### config.mk
export PLATFORM = asap7
export DESIGN_NAME = node_request_queue
export DESIGN_NICKNAME = d
export VERILOG_FILES = /design/src/rtl/interposer_pkg.sv /design/src/rtl/sync_fifo.sv /design/src/rtl/node_request_queue.sv
export SDC_FILE = /design/constraint.sdc
export NUM_CORES = 1
export LEC_CHECK = 0
export BUFFER_PORTS_ARGS = -buffer_cell BUFx2_ASAP7_75t_R
export CAP_MARGIN = 0
export CELL_PAD_IN_SITES_DETAIL_PLACEMENT = 1
export CELL_PAD_IN_SITES_GLOBAL_PLACEMENT = 2
export CORE_MARGIN = 2
export CORE_UTILIZATION = 38
export CORNER = TC
export DETAILED_ROUTE_END_ITERATION = 8
export GPL_TIMING_DRIVEN = 1
export HOLD_SLACK_MARGIN = 3.0
export PLACE_DENSITY = 0.87
export REMOVE_ABC_BUFFERS = 1
export SKIP_CTS_REPAIR_TIMING = 1
export SLEW_MARGIN = 5
export SYNTH_ARGS = -nofsm -noshare
export SYNTH_HDL_FRONTEND = slang
export SYNTH_SLANG_ARGS = --single-unit
### constraint.sdc
# times in ps, capacitances in fF
create_clock -name clk -period 411 [get_ports clk]
set_clock_uncertainty 20 [all_clocks]
set_input_delay 20.55 -clock clk [delete_from_list [all_inputs] [get_ports clk]]
set_output_delay 20.55 -clock clk [all_outputs]
set_load 5 [all_outputs]
### src/rtl/interposer_pkg.sv
// rtl/interposer_pkg.sv - shared interposer bus constants and node queue state type
package interposer_pkg;

   localparam int NODE_COUNT = 8;
   localparam int DEST_WIDTH = $clog2(NODE_COUNT);

   // Request slice layout is {on, dest}; the on bit sits just above dest.
   localparam int REQ_ON_BIT = DEST_WIDTH;

   // Control slice order from the arbiter is {tx, rx, bp}.
   localparam int CTRL_TX_BIT = 2;
   localparam int CTRL_RX_BIT = 1;
   localparam int CTRL_BP_BIT = 0;

   typedef enum logic [2:0] {
      ST_IDLE,
      ST_CHECK,
      ST_REQ,
      ST_SEND,
      ST_HOLD
   } node_state_e;

endpackage

### src/rtl/sync_fifo.sv
// rtl/sync_fifo.sv - circular synchronous FIFO with head-of-queue read
module sync_fifo
   import interposer_pkg::*;
#(
   parameter int DEPTH = 4,
   parameter int WIDTH = 35
) (
   input  logic                     clk,
   input  logic                     reset,
   input  logic                     push,
   input  logic [WIDTH-1:0]         wdata,
   input  logic                     pop,
   output logic [WIDTH-1:0]         head,
   output logic [$clog2(DEPTH):0]   count,
   output logic                     full,
   output logic                     empty
);

   localparam int AW = $clog2(DEPTH);
   localparam int CW = AW + 1;
   localparam logic [CW-1:0] FULL_COUNT = CW'(DEPTH);

   logic [WIDTH-1:0] mem [DEPTH];
   logic [AW-1:0]    rd_ptr;
   logic [AW-1:0]    wr_ptr;
   logic             do_push;
   logic             do_pop;

   // A full FIFO refuses pushes even when a pop lands in the same cycle.
   assign full    = (count == FULL_COUNT);
   assign empty   = (count == '0);
   assign do_push = push & ~full;
   assign do_pop  = pop & ~empty;
   assign head    = mem[rd_ptr];

   // Storage write; contents need no reset because count gates visibility.
   always_ff @(posedge clk) begin
      if (do_push) begin
         mem[wr_ptr] <= wdata;
      end
   end

   // Pointers wrap naturally since DEPTH is a power of two.
   always_ff @(posedge clk) begin
      if (reset) begin
         rd_ptr <= '0;
         wr_ptr <= '0;
         count  <= '0;
      end else begin
         if (do_push) begin
            wr_ptr <= wr_ptr + 1'b1;
         end
         if (do_pop) begin
            rd_ptr <= rd_ptr + 1'b1;
         end
         case ({do_push, do_pop})
            2'b10:   count <= count + 1'b1;
            2'b01:   count <= count - 1'b1;
            default: count <= count;
         endcase
      end
   end

endmodule

### src/rtl/node_request_queue.sv
// rtl/node_request_queue.sv - per-node transmit queue, arbiter request and bus tx/rx front end
module node_request_queue
   import interposer_pkg::*;
#(
   parameter int NODE_ID    = 0,
   parameter int DEPTH      = 4,
   parameter int DATA_WIDTH = 32,
   parameter int DEST_WIDTH = interposer_pkg::DEST_WIDTH,
   parameter int CNT_WIDTH  = 8
) (
   input  logic                   clk,
   input  logic                   reset,
   input  logic                   enq_valid,
   output logic                   enq_ready,
   input  logic [DEST_WIDTH-1:0]  enq_dest,
   input  logic [DATA_WIDTH-1:0]  enq_data,
   output logic [DEST_WIDTH:0]    request,
   input  logic                   ctrl_tx,
   input  logic                   ctrl_rx,
   input  logic                   ctrl_bp,
   input  logic [DATA_WIDTH-1:0]  bus_in,
   output logic [DATA_WIDTH-1:0]  tx_data,
   output logic                   tx_valid,
   output logic [DATA_WIDTH-1:0]  rx_data,
   output logic                   rx_valid,
   output logic                   drop_err,
   output logic                   spurious_err,
   output logic [CNT_WIDTH-1:0]   max_wait
);

   localparam int FW = DEST_WIDTH + DATA_WIDTH;
   localparam int CW = $clog2(DEPTH) + 1;
   localparam logic [DEST_WIDTH-1:0] SELF_DEST = DEST_WIDTH'(NODE_ID);

   node_state_e             state;
   node_state_e             next_state;
   logic [FW-1:0]           head;
   logic [DEST_WIDTH-1:0]   head_dest;
   logic [DATA_WIDTH-1:0]   head_data;
   logic [CW-1:0]           fifo_count;
   logic                    fifo_full;
   logic                    fifo_empty;
   logic                    push;
   logic                    pop;
   logic                    grant;
   logic [CNT_WIDTH-1:0]    wait_cnt;
   logic [1:0]              unused_bits;

   // Bypass is handled outside this block; the empty flag is redundant with count.
   assign unused_bits = {ctrl_bp, fifo_empty};

   assign enq_ready = ~fifo_full;
   assign push      = enq_valid & enq_ready;
   assign head_dest = head[FW-1:DATA_WIDTH];
   assign head_data = head[DATA_WIDTH-1:0];
   assign grant     = (state == ST_REQ) & ctrl_tx;

   sync_fifo #(
      .DEPTH (DEPTH),
      .WIDTH (FW)
   ) u_fifo (
      .clk   (clk),
      .reset (reset),
      .push  (push),
      .wdata ({enq_dest, enq_data}),
      .pop   (pop),
      .head  (head),
      .count (fifo_count),
      .full  (fifo_full),
      .empty (fifo_empty)
   );

   // State register.
   always_ff @(posedge clk) begin
      if (reset) begin
         state <= ST_IDLE;
      end else begin
         state <= next_state;
      end
   end

   // Next state, FIFO pop and the request slice; request is only live in REQ.
   always_comb begin
      next_state = state;
      pop        = 1'b0;
      request    = '0;
      unique case (state)
         ST_IDLE: begin
            if (fifo_count != '0) begin
               next_state = ST_CHECK;
            end
         end
         ST_CHECK: begin
            if (head_dest == SELF_DEST) begin
               pop        = 1'b1;
               next_state = ST_IDLE;
            end else begin
               next_state = ST_REQ;
            end
         end
         ST_REQ: begin
            request = {1'b1, head_dest};
            if (ctrl_tx) begin
               next_state = ST_SEND;
            end
         end
         ST_SEND: begin
            pop        = 1'b1;
            next_state = ST_HOLD;
         end
         ST_HOLD: begin
            next_state = ST_IDLE;
         end
         default: begin
            next_state = ST_IDLE;
         end
      endcase
   end

   // Registered tx word and event pulses; tx is valid exactly during SEND.
   always_ff @(posedge clk) begin
      if (reset) begin
         tx_valid     <= 1'b0;
         tx_data      <= '0;
         drop_err     <= 1'b0;
         spurious_err <= 1'b0;
      end else begin
         tx_valid     <= grant;
         tx_data      <= grant ? head_data : '0;
         drop_err     <= (state == ST_CHECK) && (head_dest == SELF_DEST);
         spurious_err <= ctrl_tx && (state != ST_REQ);
      end
   end

   // Receive capture runs independently of the transmit FSM.
   always_ff @(posedge clk) begin
      if (reset) begin
         rx_valid <= 1'b0;
         rx_data  <= '0;
      end else begin
         rx_valid <= ctrl_rx;
         if (ctrl_rx) begin
            rx_data <= bus_in;
         end
      end
   end

   // Grant-wait statistic: counts REQ cycles before the grant, saturating.
   always_ff @(posedge clk) begin
      if (reset) begin
         wait_cnt <= '0;
         max_wait <= '0;
      end else begin
         if (state == ST_CHECK) begin
            wait_cnt <= '0;
         end else if ((state == ST_REQ) && (wait_cnt != '1)) begin
            wait_cnt <= wait_cnt + 1'b1;
         end
         if (grant && (wait_cnt > max_wait)) begin
            max_wait <= wait_cnt;
         end
      end
   end

endmodule

; Word level (Yosys, flattened, before mapping)
; Memories as Yosys holds them, arrays and structs flattened. A register that Yosys moved wholly into a read port is not among the register bits.
; Cells that the tools add are included.
[op_classes]
addsub = 5
mul = 0
div = 0
magnitude_cmp = 1
eq_ne = 10
shift = 0
muxes = 12
bitwise_logic = 7
n_reduce_logical = 12
[op_table]
columns = op, count
row1 = 3-bit case mux with 4 select lines, 1
row2 = 3-bit logical NOT, 3
row3 = 8-bit by 1-bit adder with 8-bit output (second input constant), 1
row4 = 8-bit > comparator, 1
row5 = 8-bit != test (second input constant), 1
row6 = 3-bit by 2-bit == test with 1-bit output (second input constant), 2
row7 = 2-bit 2-to-1 mux, 3
row8 = 3-bit 2-to-1 mux, 2
row9 = 3-bit case mux with 2 select lines, 1
row10 = 2-bit by 1-bit adder with 2-bit output (second input constant), 2
row11 = 1-bit AND, 4
row12 = 1-bit logical AND, 4
row13 = 4-bit 2-to-1 mux, 1
row14 = 2-bit != test (second input constant), 2
row15 = 2-bit OR reduction, 2
row16 = 3-bit by 1-bit adder with 3-bit output (second input constant), 1
row17 = 3-bit by 1-bit == test with 1-bit output (second input constant), 1
row18 = 3-bit == test (second input constant), 1
row19 = 1-bit 2-to-1 mux, 3
row20 = 3-bit by 2-bit != test with 1-bit output (second input constant), 1
row21 = 1-bit inverter, 3
row22 = 3-bit nonzero test, 1
row23 = 3-bit by 1-bit subtractor with 3-bit output (second input constant), 1
row24 = 2-bit by 1-bit == test with 1-bit output (second input constant), 1
row25 = other kinds (4), 4
[word_totals]
regBits = 94
latchBits = 0
ramBits = 140
mem_bits_ro = 0
inputBits = 73
out_inout_bits = 81
word_cells = 60
n_memories = 1
[memory_table]
columns = memory, words, width, read_ports, rd_clocked_by_memory_dff, write_ports, line_no
row1 = u_fifo.mem, 4, 35, 1, 1, 1, sync_fifo.sv:23  ; logic [WIDTH-1:0] mem [DEPTH];

; Logic depth before layout (Yosys ltp)
; Gate-level depths: netlist of the first run.
[depth]
depth_word = 6
mapped_depth = 8

; Modules after synthesis
; From an unflattened synthesis of the first run, not the netlist that was laid out.
[hier_totals]
cells_unflattened = 1226
hier_area_um2 = 150.028
[modules_own_cells]
columns = mod, instances, cells_each, area_per_inst_um2, seq_area_each_um2
row1 = sync_fifo, 1, 816, 99.319, 43.448
row2 = node_request_queue, 1, 410, 50.709, 25.369

; Least setup slack after synthesis of the first run
; OpenSTA, ideal clock, no wires.
[synth_timing]
path_type = reg-to-reg
from = reg (tool-made name)
to = reg u_fifo.count[2]
setup_time_ps = 17.8
arrival_time_ps = 276.3
required_ps = 373.2
slack_ps = 96.8
path_stages_with_launch = 7
synth_period_minus_slack_ps = 314.2
cell_sequence = DFFHQNx1 -> INVx1 -> OA211x2 -> OR4x2 -> OA211x2 -> AOI211x1 -> OA21x2
[synth_lines]
columns = item, line_no
row1 = to (signal assigned), sync_fifo.sv:57  ; 2'b10: count <= count + 1'b1;
row2 = to (signal assigned), sync_fifo.sv:58  ; 2'b01: count <= count - 1'b1;
row3 = to (signal assigned), sync_fifo.sv:59  ; default: count <= count;
row4 = to (decl), sync_fifo.sv:14  ; output logic [$clog2(DEPTH):0] count,

; Worst setup path in the final report of the first run
[layout_timing]
from = reg u_fifo.count[1]
to = mem u_fifo.mem[0][8]
[layout_between]
elab_chain_len = 6
[layout_rtl]
columns = item, line_no
row1 = 3-bit == test *, sync_fifo.sv:30  ; assign full = (count == FULL_COUNT);
row2 = 1-bit inverter *, "sync_fifo.sv:32, node_request_queue.sv:52"
row3 = 1-bit AND, node_request_queue.sv:53  ; assign push = enq_valid & enq_ready;
row4 = 1-bit AND *, sync_fifo.sv:32  ; assign do_push = push & ~full;
row5 = 1-bit 2-to-1 mux *, sync_fifo.sv:38  ; if (do_push) begin
row6 = 1-bit 2-to-1 mux (not written as such) *, sync_fifo.sv:39  ; mem[wr_ptr] <= wdata;
row7 = to (decl), sync_fifo.sv:23
; Mark *: on every way between the ends. The rest lies on a longest branch, timed or not.

==> metrics.json, run 1 <==
{
  "run_status": {"value": "finished, violations left"},
  "clock_power_share": {"value": 0.257},
  "placed_wire_length_estimate": {"value": 1960, "unit": "µm"},
  "yosysWarningCount": {"value": 1},
  "synth_area_per_cell": {"value": 0.1263, "unit": "µm²"},
  "final_cells": {"value": 1749},
  "drtAntennaViolNets": {"value": 0},
  "io_pins": {"value": 154},
  "timing.reg2reg.setup_slack": {"value": 10, "unit": "ps"},
  "layout_worst_path_cycle_share": {"value": 0.9759},
  "routed-via-count": {"value": 10950},
  "worst_slew_pin_slew": {"value": 274.2, "unit": "ps"},
  "dieHeight": {"value": 23.71, "unit": "µm"},
  "placed_cell_area": {"value": 158.6, "unit": "µm²"},
  "whs_endpoint": {"value": "rx_data[31]"},
  "initialDrtViolationCount": {"value": 235},
  "synthCells": {"value": 1169},
  "clock_path_buffers": {"value": 3},
  "netSwitchingFraction": {"value": 0.2698},
  "start_kind": {"value": "flop"},
  "violations": {"value": "hold timing"},
  "sequential_cell_area_fraction_in_the_yosys_report": {"value": 0.4660},
  "setup_repair_after_global_routing_missed_its_margin": {"value": "false"},
  "power.leakage": {"value": 0.1635, "unit": "µW"},
  "grt_max_degree": {"value": 81},
  "initial_core_util": {"value": 0.3865},
  "power.density": {"value": 12110, "unit": "nW/µm²"},
  "cp.arrival": {"value": 477, "unit": "ps"},
  "seq_area": {"value": 68.85, "unit": "µm²"},
  "post_synth_num_cell_types": {"value": 31},
  "gr_usage_total": {"value": 0.06273},
  "die-area": {"value": 562.3, "unit": "µm²"},
  "internal_power": {"value": 1658, "unit": "µW"},
  "floorplan.core_area": {"value": 382.1, "unit": "µm²"},
  "cts.htree.levels": {"value": 1},
  "number_of_clock_sinks_seen_by_cts": {"value": 236},
  "final_layout_size_suffix_gt1_frac": {"value": 0.4505},
  "insertion_delay": {"value": 104, "unit": "ps"},
  "first_global_vias": {"value": 9022},
  "floorplan.rows": {"value": 72},
  "worstSetupPathType": {"value": "flop to flop"},
  "timing.rr.start": {"value": "u_fifo.count[1]"},
  "gpl_wtd_cong": {"value": 0.5275},
  "period_needed": {"value": 401.1, "unit": "ps"},
  "required_time_of_the_critical_path": {"value": 487, "unit": "ps"},
  "post_route_total_power": {"value": 2271, "unit": "µW"},
  "postRouteWirelength": {"value": 3476, "unit": "µm"},
  "setup.worst_path.start": {"value": "u_fifo.count[1]"},
  "type_of_destination_of_the_critical_path": {"value": "flop"},
  "first_pass_iteration_count_of_the_detailed_router": {"value": 4},
  "cts_tree": {"value": "built"},
  "clock.fmax": {"value": 2493, "unit": "MHz"},
  "min_delay_path_depth": {"value": 4},
  "maxSlewViolCount": {"value": 0},
  "viasPerCell": {"value": 6.262},
  "worst_hold_startpoint": {"value": "bus_in[31]"},
  "io_buffers": {"value": 152},
  "ys_dominant_reg_cell": {"value": "DFFHQNx1_ASAP7_75t_R"},
  "power.switching": {"value": 612.9, "unit": "µW"},
  "power.sequential.fraction": {"value": 0.488},
  "antenna_cells": {"value": 0},
  "timing_hold_violations_final": {"value": 33},
  "fin_nets": {"value": 1658},
  "die_width": {"value": 23.71, "unit": "µm"},
  "timing.final.setup_violations": {"value": 0},
  "ys_seq_elements": {"value": 236},
  "grt_pass1_wl": {"value": 4663, "unit": "µm"},
  "post-place-cells": {"value": 1404},
  "post_detailed_route_drc_marker_count": {"value": 0},
  "numCtsBuffers": {"value": 30},
  "multi_input_comb_area": {"value": 64.31, "unit": "µm²"},
  "synthesis.area": {"value": 147.7, "unit": "µm²"},
  "crit_fanout": {"value": 70},
  "share_comb_of_total_power": {"value": 0.255},
  "clk_root_buffer_cell": {"value": "BUFx4_ASAP7_75t_R"},
  "r2r_end": {"value": "u_fifo.mem[0][8]"},
  "layout-area-overhead-vs-synth": {"value": 27.01, "unit": "%"},
  "cts.reportedPaths.clkPinSlew": {"value": 16, "unit": "ps"},
  "post_drt_wl_per_cell": {"value": 1.987, "unit": "µm"},
  "reg2regPathDepth": {"value": 8},
  "async_flop_share": {"value": 0},
  "hold_class": {"value": "primary input to flop"},
  "max-slew-margin-rel": {"value": 0.1431},
  "fin_worst_hold_slack": {"value": -53.36, "unit": "ps"},
  "drv.max_cap_violation_count": {"value": 0},
  "fillers": {"value": 2667},
  "vdd_ir_drop_max": {"value": 0.002940, "unit": "V"},
  "design_area": {"value": 187.6, "unit": "µm²"},
  "grt_overflow_total": {"value": 0},
  "final_core_utilization": {"value": 0.4909}
}
-- critical path, stage by stage, from the launching register on --
cell                  delay, ps
DFFHQNx1_ASAP7_75t_R         71
NAND2x1_ASAP7_75t_R          26
OR2x2_ASAP7_75t_R            25
AND2x2_ASAP7_75t_R           25
AND3x1_ASAP7_75t_R           28
BUFx6f_ASAP7_75t_R           31
NOR2x1_ASAP7_75t_R           32
AO21x1_ASAP7_75t_R           29
BUFx2_ASAP7_75t_R            21
-- power by group through the flow --
stage / sequential, µW / combinational [µW] / clock (µW)
5_1_grt: 1120 / 611 / 614
3_3_place_gp: 1130 / 480 / 0
2_1_floorplan: 1120 / 425 / 0
4_1_cts: 1110 / 490 / 590
3_5_place_dp: 1130 / 487 / 0
6_report: 1110 / 578 / 583
-- stage by stage --
stage          worst slack (ps)  TNS (ps)
3_3_place_gp              77.01         0
6_report                  9.888         0
5_1_grt                   12.41         0
2_1_floorplan            -320.0    -22632
3_5_place_dp              74.93         0
4_1_cts                   28.16         0
-- flip-flops by register name, indices dropped and copies added (netlist names), named ones only --
| name | cells |
|---|---|
| max_wait | 8 |
| u_fifo.mem | 140 |
| u_fifo.count | 3 |
| tx_data | 32 |
| drop_err | 1 |
| u_fifo.rd_ptr | 2 |
| rx_data | 32 |
| spurious_err | 1 |
| u_fifo.wr_ptr | 2 |
| state | 3 |
| rx_valid | 1 |
| wait_cnt | 8 |
| tx_valid | 1 |
-- placed cells by master (no fill, tap or decap), types with 2 or more instances in the layout --
| master | n |
|---|---|
| BUFx2_ASAP7_75t_R | 454 |
| DFFHQNx1_ASAP7_75t_R | 235 |
| INVx1_ASAP7_75t_R | 195 |
| NOR2x1_ASAP7_75t_R | 150 |
| AO21x1_ASAP7_75t_R | 144 |
| OA211x2_ASAP7_75t_R | 108 |
| NAND2x1_ASAP7_75t_R | 107 |
| OA21x2_ASAP7_75t_R | 40 |
| BUFx8_ASAP7_75t_R | 27 |
| AND2x2_ASAP7_75t_R | 22 |
| OR2x2_ASAP7_75t_R | 15 |
| AND3x1_ASAP7_75t_R | 11 |
| BUFx4f_ASAP7_75t_R | 11 |
| OR3x1_ASAP7_75t_R | 9 |
| AOI211x1_ASAP7_75t_R | 9 |
| AO21x2_ASAP7_75t_R | 9 |
| BUFx3_ASAP7_75t_R | 9 |
| OAI21x1_ASAP7_75t_R | 7 |
| XOR2x2_ASAP7_75t_R | 6 |
| XNOR2x2_ASAP7_75t_R | 5 |
| BUFx6f_ASAP7_75t_R | 5 |
| AND4x1_ASAP7_75t_R | 4 |
| OR5x1_ASAP7_75t_R | 4 |
| BUFx4_ASAP7_75t_R | 3 |
| INVx2_ASAP7_75t_R | 2 |
| OR4x1_ASAP7_75t_R | 2 |
| OA31x2_ASAP7_75t_R | 2 |
-- Yosys cell counts (5+ instances only) --
cell type | instances | area (µm²)
AO21x1_ASAP7_75t_R | 144 | 12.60
AND2x2_ASAP7_75t_R | 22 | 1.925
AOI211x1_ASAP7_75t_R | 9 | 1.575
BUFx3_ASAP7_75t_R | 10 | 0.8748
DFFHQNx1_ASAP7_75t_R | 236 | 68.82
XOR2x2_ASAP7_75t_R | 6 | 0.9623
AO21x2_ASAP7_75t_R | 9 | 0.9185
AND3x1_ASAP7_75t_R | 11 | 0.9623
OAI21x1_ASAP7_75t_R | 7 | 0.8165
XNOR2x2_ASAP7_75t_R | 5 | 0.8019
NAND2x1_ASAP7_75t_R | 107 | 9.360
OA211x2_ASAP7_75t_R | 108 | 12.60
OR2x2_ASAP7_75t_R | 15 | 1.312
OR3x1_ASAP7_75t_R | 9 | 0.7873
NOR2x1_ASAP7_75t_R | 150 | 13.12
OA21x2_ASAP7_75t_R | 40 | 4.082
BUFx2_ASAP7_75t_R | 61 | 4.447
INVx1_ASAP7_75t_R | 195 | 8.529
-- kinds of logic after synthesis --
| logic type | after synthesis | synth area share |
|---|---|---|
| flip-flops | 236 | 0.4660 |
| buffers and inverters | 272 | 0.09853 |
| XOR/XNOR | 12 | 0.01313 |
| AND/OR/NAND/NOR | 326 | 0.1952 |
| AO/OA/AOI/OAI | 323 | 0.2272 |
-- layer usage --
metal | vias up | wire (µm) | GRT usage
M2 | 5865 | 1454 | 0.1516
M3 | 426 | 1644 | 0.1153
M7 | - | 0 | 0
M4 | 84 | 277 | 0.02555
M5 | 0 | 100 | 0.01535
M1 | 4577 | - | -
M6 | 0 | 0 | 0
-- worst max path at each step --
stage / end / slack, ps / cells after the start
4_1_cts: request[2] / 28 / 5
6_report: u_fifo.mem[0][8] / 10 / 8
5_1_grt: u_fifo.mem[0][8] / 12 / 8
3_5_place_dp: max_wait[6] / 75 / 6
3_3_place_gp: max_wait[1] / 77 / 6
2_1_floorplan: u_fifo.count[2] / -320 / 6
-- area by class of cell --
class,instances,share of cell area
multi-input cells,661,0.3429
flip-flops and latches,236,0.3670
inverters,197,0.04609
well taps,144,0.02239
clock buffers,52,0.04058
repair buffers,459,0.1810
(Power assumes the default switching activity.)
==> run 2, diff against run 1 <==
--- a/config.mk
+++ b/config.mk
@@ -5,6 +5,7 @@
 export SDC_FILE = /design/constraint.sdc
 export NUM_CORES = 1
 export LEC_CHECK = 0
+export ABC_AREA = 1
 export BUFFER_PORTS_ARGS = -buffer_cell BUFx2_ASAP7_75t_R
 export CAP_MARGIN = 0
 export CELL_PAD_IN_SITES_DETAIL_PLACEMENT = 1
@@ -15,7 +16,7 @@
 export DETAILED_ROUTE_END_ITERATION = 8
 export GPL_TIMING_DRIVEN = 1
 export HOLD_SLACK_MARGIN = 3.0
-export PLACE_DENSITY = 0.87
+export PLACE_DENSITY = 0.86
 export REMOVE_ABC_BUFFERS = 1
 export SKIP_CTS_REPAIR_TIMING = 1
 export SLEW_MARGIN = 5
==> run 2 against run 1 <==
Compared with the run above: the flow still finishes with violations (hold timing); clock power is 11% lower; sequential share of layout area rose by 1.2 points; first-iteration DRC count is 43% lower; synthesized area shrank 2.1%; cell area is 3.1% lower; die area is 1.8% lower; combinational power shrank 21%; critical path depth unchanged; clock-buffer cell count down 5; final cell count down 6.3%; critical endpoint is now u_fifo.mem[0][20]; largest cell class unchanged; largest power group unchanged.
==> metrics.json, run 2 <==
{
  "layout_worst_path_cycle_share": {"value": 0.9391},
  "reg2regPathDepth": {"value": 8},
  "first_global_vias": {"value": 8981},
  "clk_root_buffer_cell": {"value": "BUFx4_ASAP7_75t_R"},
  "synthDominantAreaCellType": {"value": "DFFHQNx1_ASAP7_75t_R"},
  "io_buffers": {"value": 152},
  "async_flop_share": {"value": 0},
  "start_kind": {"value": "flop"},
  "dieHeight": {"value": 23.50, "unit": "µm"},
  "synth_common_cells": {"value": "DFFHQNx1_ASAP7_75t_R (236), OA21x2_ASAP7_75t_R (212), NAND2x1_ASAP7_75t_R (154)"},
  "largest_register_ffs": {"value": 140},
  "cp.arrival": {"value": 452, "unit": "ps"},
  "antenna_cells": {"value": 0},
  "setup.worst_path.start": {"value": "u_fifo.count[0]"},
  "required_time_of_the_critical_path": {"value": 477, "unit": "ps"},
  "totalNegativeSetupSlack": {"value": 0, "unit": "ps"},
  "cts_tree": {"value": "built"},
  "post_drt_wl_per_cell": {"value": 2.087, "unit": "µm"},
  "timing_hold_violations_final": {"value": 78},
  "place_ws": {"value": 46.34, "unit": "ps"},
  "max-slew-margin-rel": {"value": 0.3726},
  "clock_path_buffers": {"value": 3},
  "maxSlewViolCount": {"value": 0},
  "r2r_end": {"value": "u_fifo.mem[0][20]"},
  "timing.final.setup_violations": {"value": 0},
  "power.leakage": {"value": 0.1650, "unit": "µW"},
  "sequential_cell_area_fraction_in_the_yosys_report": {"value": 0.4761},
  "routed-via-count": {"value": 10640},
  "power.density": {"value": 10740, "unit": "nW/µm²"},
  "cpMaxStageDelayCell": {"value": "DFFHQNx1_ASAP7_75t_R"},
  "numCtsBuffers": {"value": 29},
  "post-place-cells": {"value": 1317},
  "layout-area-overhead-vs-synth": {"value": 25.78, "unit": "%"},
  "ys_dominant_reg_cell": {"value": "DFFHQNx1_ASAP7_75t_R"},
  "ranking_of_synthesized_cells_by_area": {"value": "DFFHQNx1_ASAP7_75t_R (48%), OA21x2_ASAP7_75t_R (15%), NAND2x1_ASAP7_75t_R (9.3%)"},
  "floorplan.core_area": {"value": 372.7, "unit": "µm²"},
  "period_needed": {"value": 386.0, "unit": "ps"},
  "synthMostInstantiatedCell": {"value": "DFFHQNx1_ASAP7_75t_R"},
  "type_of_destination_of_the_critical_path": {"value": "flop"},
  "synthesis.area": {"value": 144.5, "unit": "µm²"},
  "critical_path.n_buffers_inverters": {"value": 2},
  "synth_area_per_cell": {"value": 0.1346, "unit": "µm²"},
  "min_delay_path_depth": {"value": 2},
  "synthCells": {"value": 1074},
  "crit_fanout": {"value": 70},
  "violations": {"value": "hold timing"},
  "placed_wire_length_estimate": {"value": 2083, "unit": "µm"},
  "gr_usage_total": {"value": 0.06551},
  "critPathMaxStageDelay": {"value": 67, "unit": "ps"},
  "ys_seq_elements": {"value": 236},
  "worstSetupPathType": {"value": "flop to flop"},
  "hold_class": {"value": "primary input to flop"},
  "clock.fmax": {"value": 2591, "unit": "MHz"},
  "final_cells": {"value": 1639},
  "first_pass_iteration_count_of_the_detailed_router": {"value": 4},
  "gpl_wtd_cong": {"value": 0.5263},
  "worstPathCellList": {"value": "AND2x2 -> NAND2x2 -> AND2x4 -> INVx3 -> OR3x1 -> BUFx6f -> NAND2x1 -> OA21x2"},
  "final_layout_size_suffix_gt1_frac": {"value": 0.4977},
  "initial_core_util": {"value": 0.3879},
  "drtAntennaViolNets": {"value": 0},
  "fin_worst_hold_slack": {"value": -72.17, "unit": "ps"},
  "drv.max_cap_violation_count": {"value": 0},
  "die_width": {"value": 23.50, "unit": "µm"},
  "die-area": {"value": 552.4, "unit": "µm²"},
  "layout_top_registers": {"value": "u_fifo.mem: 140 flops, rx_data: 32 flops, tx_data: 32 flops"},
  "grt_overflow_total": {"value": 0},
  "mostFrequentLayoutCells": {"value": "BUFx2_ASAP7_75t_R (438), DFFHQNx1_ASAP7_75t_R (235), OA21x2_ASAP7_75t_R (212), NAND2x1_ASAP7_75t_R (154), AO21x1_ASAP7_75t_R (140)"},
  "timing.rr.start": {"value": "u_fifo.count[0]"},
  "worst_slew_pin_slew": {"value": 200.8, "unit": "ps"},
  "synth_top_area_share": {"value": 0.4761},
  "io_pins": {"value": 154},
  "postRouteWirelength": {"value": 3421, "unit": "µm"},
  "grt_max_degree": {"value": 71},
  "setup_repair_after_global_routing_missed_its_margin": {"value": "false"},
  "whs_endpoint": {"value": "u_fifo.mem[3][11]"},
  "post_synth_num_cell_types": {"value": 34},
  "insertion_delay": {"value": 103, "unit": "ps"},
  "post_detailed_route_drc_marker_count": {"value": 0},
  "cts.reportedPaths.clkPinSlew": {"value": 16, "unit": "ps"},
  "yosysWarningCount": {"value": 1},
  "fin_ws": {"value": 25.02, "unit": "ps"},
  "worst_hold_startpoint": {"value": "enq_data[11]"},
  "registers.top_by_ff_count": {"value": "u_fifo.mem"},
  "mostFrequentLayoutCell": {"value": "BUFx2_ASAP7_75t_R"},
  "cts.htree.levels": {"value": 1},
  "grt_pass1_wl": {"value": 4793, "unit": "µm"},
  "initialDrtViolationCount": {"value": 135},
  "fin_nets": {"value": 1553},
  "timing.reg2reg.setup_slack": {"value": 25, "unit": "ps"},
  "cpLargestDelayFamily": {"value": "simple AND/OR/NAND/NOR gates"},
  "floorplan.rows": {"value": 71},
  "viasPerCell": {"value": 6.489},
  "vdd_ir_drop_max": {"value": 0.003279, "unit": "V"},
  "run_status": {"value": "finished, violations left"},
  "number_of_clock_sinks_seen_by_cts": {"value": 236}
}
run 2: cell types whose count changed after synthesis, moves of 21 or more:
| cell | previous run | this run |
|---|---|---|
| BUFx2_ASAP7_75t_R | 61 | 40 |
| NAND2x1_ASAP7_75t_R | 107 | 154 |
| NOR2x1_ASAP7_75t_R | 150 | 43 |
| AOI21x1_ASAP7_75t_R | 1 | 41 |
| OA211x2_ASAP7_75t_R | 108 | 2 |
| OA21x2_ASAP7_75t_R | 40 | 212 |
| INVx1_ASAP7_75t_R | 195 | 94 |
run 2: per-layer routing:
metal	vias to the layer above	GRT usage	wire, µm	share of wire
M7	-	0	0	0
M6	0	0	0	0
M5	4	0.02232	159	0.046
M4	159	0.02513	222	0.065
M3	382	0.1329	1715	0.50
M2	5770	0.1389	1322	0.39
M1	4321	-	-	-
run 2: cell families (layout without fill, tap and decap cells):
| group | count (synthesis) | count (layout) | synth area share |
|---|---|---|---|
| AOI/OAI and AO/OA | 416 | 416 | 0.2871 |
| and+or+nand+nor | 243 | 243 | 0.1512 |
| DFF | 236 | 236 | 0.4761 |
| buffers and inverters | 172 | 595 | 0.07787 |
| xor gates and xnor gates | 6 | 6 | 0.006859 |
| adders and majority gates | 1 | 1 | 0.0009078 |
run 2: report_power, final:
part	leakage, µW	switching (µW)	total (µW)	internal, µW
Sequential	0.0530	85.7	978	892
Clock	0.00828	239	520	281
Combinational	0.104	188	454	266
Total	0.165	513	1950	1440
run 2: cell type report:
class                   count  area, µm²
clock buffers              47      6.430
clock inverters             1    0.07290
fillers                  2568      190.9
inverters                 102      4.739
multi-input cells         666      64.47
flip-flops and latches    236      68.83
well taps                 142      4.141
repair buffers            445      33.13
run 2: stage by stage:
stage	hold WS, ps	power [µW]	area, µm²	util
floorplan	-4.741	1335	138.0	-
global placement	27.49	1393	155.3	0.4168
detailed placement	27.11	1399	155.3	0.4168
CTS	-85.00	1909	161.8	0.4343
global route	-81.08	2016	181.8	0.4879
finish	-72.17	1953	181.8	0.4879
run 2: worst max path at each step:
stage | endpoint | slack [ps] | cells after the start
floorplan | u_fifo.count[0] | -164 | 10
finish | u_fifo.mem[0][20] | 25 | 8
CTS | request[2] | 24 | 5
global route | u_fifo.mem[0][20] | 9 | 8
detailed placement | u_fifo.count[0] | 46 | 10
global placement | u_fifo.count[0] | 48 | 10
==> run 3, diff against run 2 <==
--- a/config.mk
+++ b/config.mk
@@ -10,6 +10,7 @@
 export CAP_MARGIN = 0
 export CELL_PAD_IN_SITES_DETAIL_PLACEMENT = 1
 export CELL_PAD_IN_SITES_GLOBAL_PLACEMENT = 2
+export CORE_ASPECT_RATIO = 1.1
 export CORE_MARGIN = 2
 export CORE_UTILIZATION = 38
 export CORNER = TC
==> run 3 against run 2 <==
Compared with the run above: the flow still finishes with violations (hold timing); die area is essentially flat; core utilization shrank 0.19 points; setup slack gained 10 ps; via count shrank 0.74%; combinational power grew 3%; cell area grew 0.26%; non-clock buffer count shrank 4; first-iteration DRC count grew 13%; maximum frequency grew 2.7%; wire length grew 1.2%; critical path depth grew 1; clock power grew 5.6%; critical endpoint is now u_fifo.mem[1][29].
==> metrics.json, run 3 (synthesis results as in run 2) <==
{
  "gr_usage_total": {"value": 0.06457},
  "grt_overflow_total": {"value": 0},
  "grt_pass1_wl": {"value": 4680, "unit": "µm"},
  "internal_power": {"value": 1474, "unit": "µW"},
  "cp.arrival": {"value": 440, "unit": "ps"},
  "multi_input_comb_area": {"value": 64.47, "unit": "µm²"},
  "clk_root_buffer_cell": {"value": "BUFx4_ASAP7_75t_R"},
  "viasPerCell": {"value": 6.418},
  "layout-area-overhead-vs-synth": {"value": 26.10, "unit": "%"},
  "power.leakage": {"value": 0.1654, "unit": "µW"},
  "cpMaxStageDelayCell": {"value": "DFFHQNx1_ASAP7_75t_R"},
  "worstPathCellList": {"value": "AND2x2 -> NAND2x2 -> AND2x4 -> INVx3 -> OR3x1 -> BUFx6f -> NAND2x1 -> OA21x2 -> BUFx2"},
  "clock_path_buffers": {"value": 3},
  "numCtsBuffers": {"value": 29},
  "first_pass_iteration_count_of_the_detailed_router": {"value": 4},
  "timing.final.setup_violations": {"value": 0},
  "crit_fanout": {"value": 70},
  "dieHeight": {"value": 24.46, "unit": "µm"},
  "fin_worst_hold_slack": {"value": -70.76, "unit": "ps"},
  "drtAntennaViolNets": {"value": 0},
  "final_layout_size_suffix_gt1_frac": {"value": 0.4977},
  "critPathMaxStageDelay": {"value": 67, "unit": "ps"},
  "final_core_utilization": {"value": 0.4860},
  "gpl_wtd_cong": {"value": 0.5486},
  "io_pins": {"value": 154},
  "hold_class": {"value": "primary input to flop"},
  "setup_repair_after_global_routing_missed_its_margin": {"value": "false"},
  "layout_worst_path_cycle_share": {"value": 0.9143},
  "layout_top_registers": {"value": "u_fifo.mem: 140 flops, rx_data: 32 flops, tx_data: 32 flops"},
  "post_detailed_route_drc_marker_count": {"value": 0},
  "clock_power_share": {"value": 0.275},
  "timing_hold_violations_final": {"value": 88},
  "registers.top_by_ff_count": {"value": "u_fifo.mem"},
  "timing.rr.start": {"value": "u_fifo.count[0]"},
  "worst_hold_startpoint": {"value": "enq_data[31]"},
  "power.density": {"value": 10940, "unit": "nW/µm²"},
  "post_drt_wl_per_cell": {"value": 2.105, "unit": "µm"},
  "fin_nets": {"value": 1549},
  "period_needed": {"value": 375.8, "unit": "ps"},
  "grt_max_degree": {"value": 72},
  "required_time_of_the_critical_path": {"value": 475, "unit": "ps"},
  "start_kind": {"value": "flop"},
  "placed_cell_area": {"value": 155.1, "unit": "µm²"},
  "m4_wirelength": {"value": 275, "unit": "µm"},
  "cts.htree.levels": {"value": 1},
  "antenna_cells": {"value": 0},
  "io_buffers": {"value": 152},
  "maxSlewViolCount": {"value": 0},
  "netSwitchingFraction": {"value": 0.2606},
  "power.switching": {"value": 519.5, "unit": "µW"},
  "routed-via-count": {"value": 10560},
  "insertion_delay": {"value": 101, "unit": "ps"},
  "drv.max_cap_violation_count": {"value": 0},
  "largest_register_ffs": {"value": 140},
  "initialDrtViolationCount": {"value": 153},
  "type_of_destination_of_the_critical_path": {"value": "flop"},
  "vdd_ir_drop_max": {"value": 0.002872, "unit": "V"},
  "max-slew-margin-rel": {"value": 0.5632},
  "cts.reportedPaths.clkPinSlew": {"value": 16, "unit": "ps"},
  "seq_area": {"value": 68.85, "unit": "µm²"},
  "setup.worst_path.start": {"value": "u_fifo.count[0]"},
  "worst_slew_pin_slew": {"value": 139.8, "unit": "ps"},
  "worstSetupPathType": {"value": "flop to flop"},
  "postRouteWirelength": {"value": 3462, "unit": "µm"},
  "placed_wire_length_estimate": {"value": 1964, "unit": "µm"},
  "detailroute.wirelength.m3": {"value": 1646, "unit": "µm"},
  "share_comb_of_total_power": {"value": 0.234},
  "die-area": {"value": 552.6, "unit": "µm²"},
  "violations": {"value": "hold timing"},
  "floorplan.rows": {"value": 75},
  "number_of_clock_sinks_seen_by_cts": {"value": 236},
  "die_width": {"value": 22.60, "unit": "µm"},
  "mostFrequentLayoutCells": {"value": "BUFx2_ASAP7_75t_R (437), DFFHQNx1_ASAP7_75t_R (234), OA21x2_ASAP7_75t_R (212), NAND2x1_ASAP7_75t_R (154), AO21x1_ASAP7_75t_R (140)"},
  "wirelength_m2": {"value": 1428, "unit": "µm"},
  "cts_tree": {"value": "built"},
  "mostFrequentLayoutCell": {"value": "BUFx2_ASAP7_75t_R"},
  "clock.fmax": {"value": 2661, "unit": "MHz"},
  "floorplan.core_area": {"value": 375.1, "unit": "µm²"},
  "first_global_vias": {"value": 8883},
  "design_area": {"value": 182.3, "unit": "µm²"},
  "initial_core_util": {"value": 0.3854},
  "run_status": {"value": "finished, violations left"},
  "fillers": {"value": 2564},
  "power.sequential.fraction": {"value": 0.490}
}
## run 3: cell types whose count changed in the layout (fill, tap and decap cells not counted), sizes merged
| cell | change |
|---|---|
| BUF | -2 |
## run 3: final timing paths
path                       endpoint  slack (ps)  depth (start not counted)
setup / recovery  u_fifo.mem[1][29]          35                          9
hold / removal    u_fifo.mem[0][31]         -71                          2
setup reg to reg  u_fifo.mem[1][29]          35                          9
hold reg to reg                flop          38                          1
## run 3: cell type report
| type | count | area share |
|---|---|---|
| Tap cell | 150 | 0.02400 |
| Sequential cell | 236 | 0.3777 |
| Multi-Input combinational cell | 666 | 0.3537 |
| Inverter | 102 | 0.02600 |
| Timing Repair Buffer | 441 | 0.1800 |
| Clock inverter | 1 | 0.0003999 |
| Clock buffer | 49 | 0.03823 |
## run 3: metal layers
metal  share of wire  vias to the layer above  track usage
M6                 0                        0            0
M3              0.48                      395       0.1170
M1                 -                     4315            -
M4             0.079                      100      0.02234
M5             0.032                        0      0.02039
M7                 0                        -            0
M2              0.41                     5747       0.1573
## run 3: critical path, delay by kind of cell, from the launching register on
family	cells	cell delay, ps
flip-flops	1	67
AO/OA/AOI/OAI	1	26
AND/OR/NAND/NOR	5	140
buffers and inverters	3	82
## run 3: metrics by stage
stage	cells	power [µW]	setup TNS (ps)	setup slack, ps	hold WS (ps)
4_1_cts	1369	1935	0	32.07	-82.85
3_5_place_dp	1319	1396	0	53.01	27.81
2_1_floorplan	1004	1335	-14669	-164.4	-4.741
6_report	1645	1994	0	35.21	-70.76
3_3_place_gp	1319	1391	0	56.60	27.11
5_1_grt	1645	2057	0	21.18	-78.50
## run 3: power by group through the flow
stage	clock network, µW	logic, µW	registers [µW]
5_1_grt	580	492	984
2_1_floorplan	0	345	991
3_3_place_gp	0	394	996
6_report	549	467	977
4_1_cts	558	401	977
3_5_place_dp	0	398	998
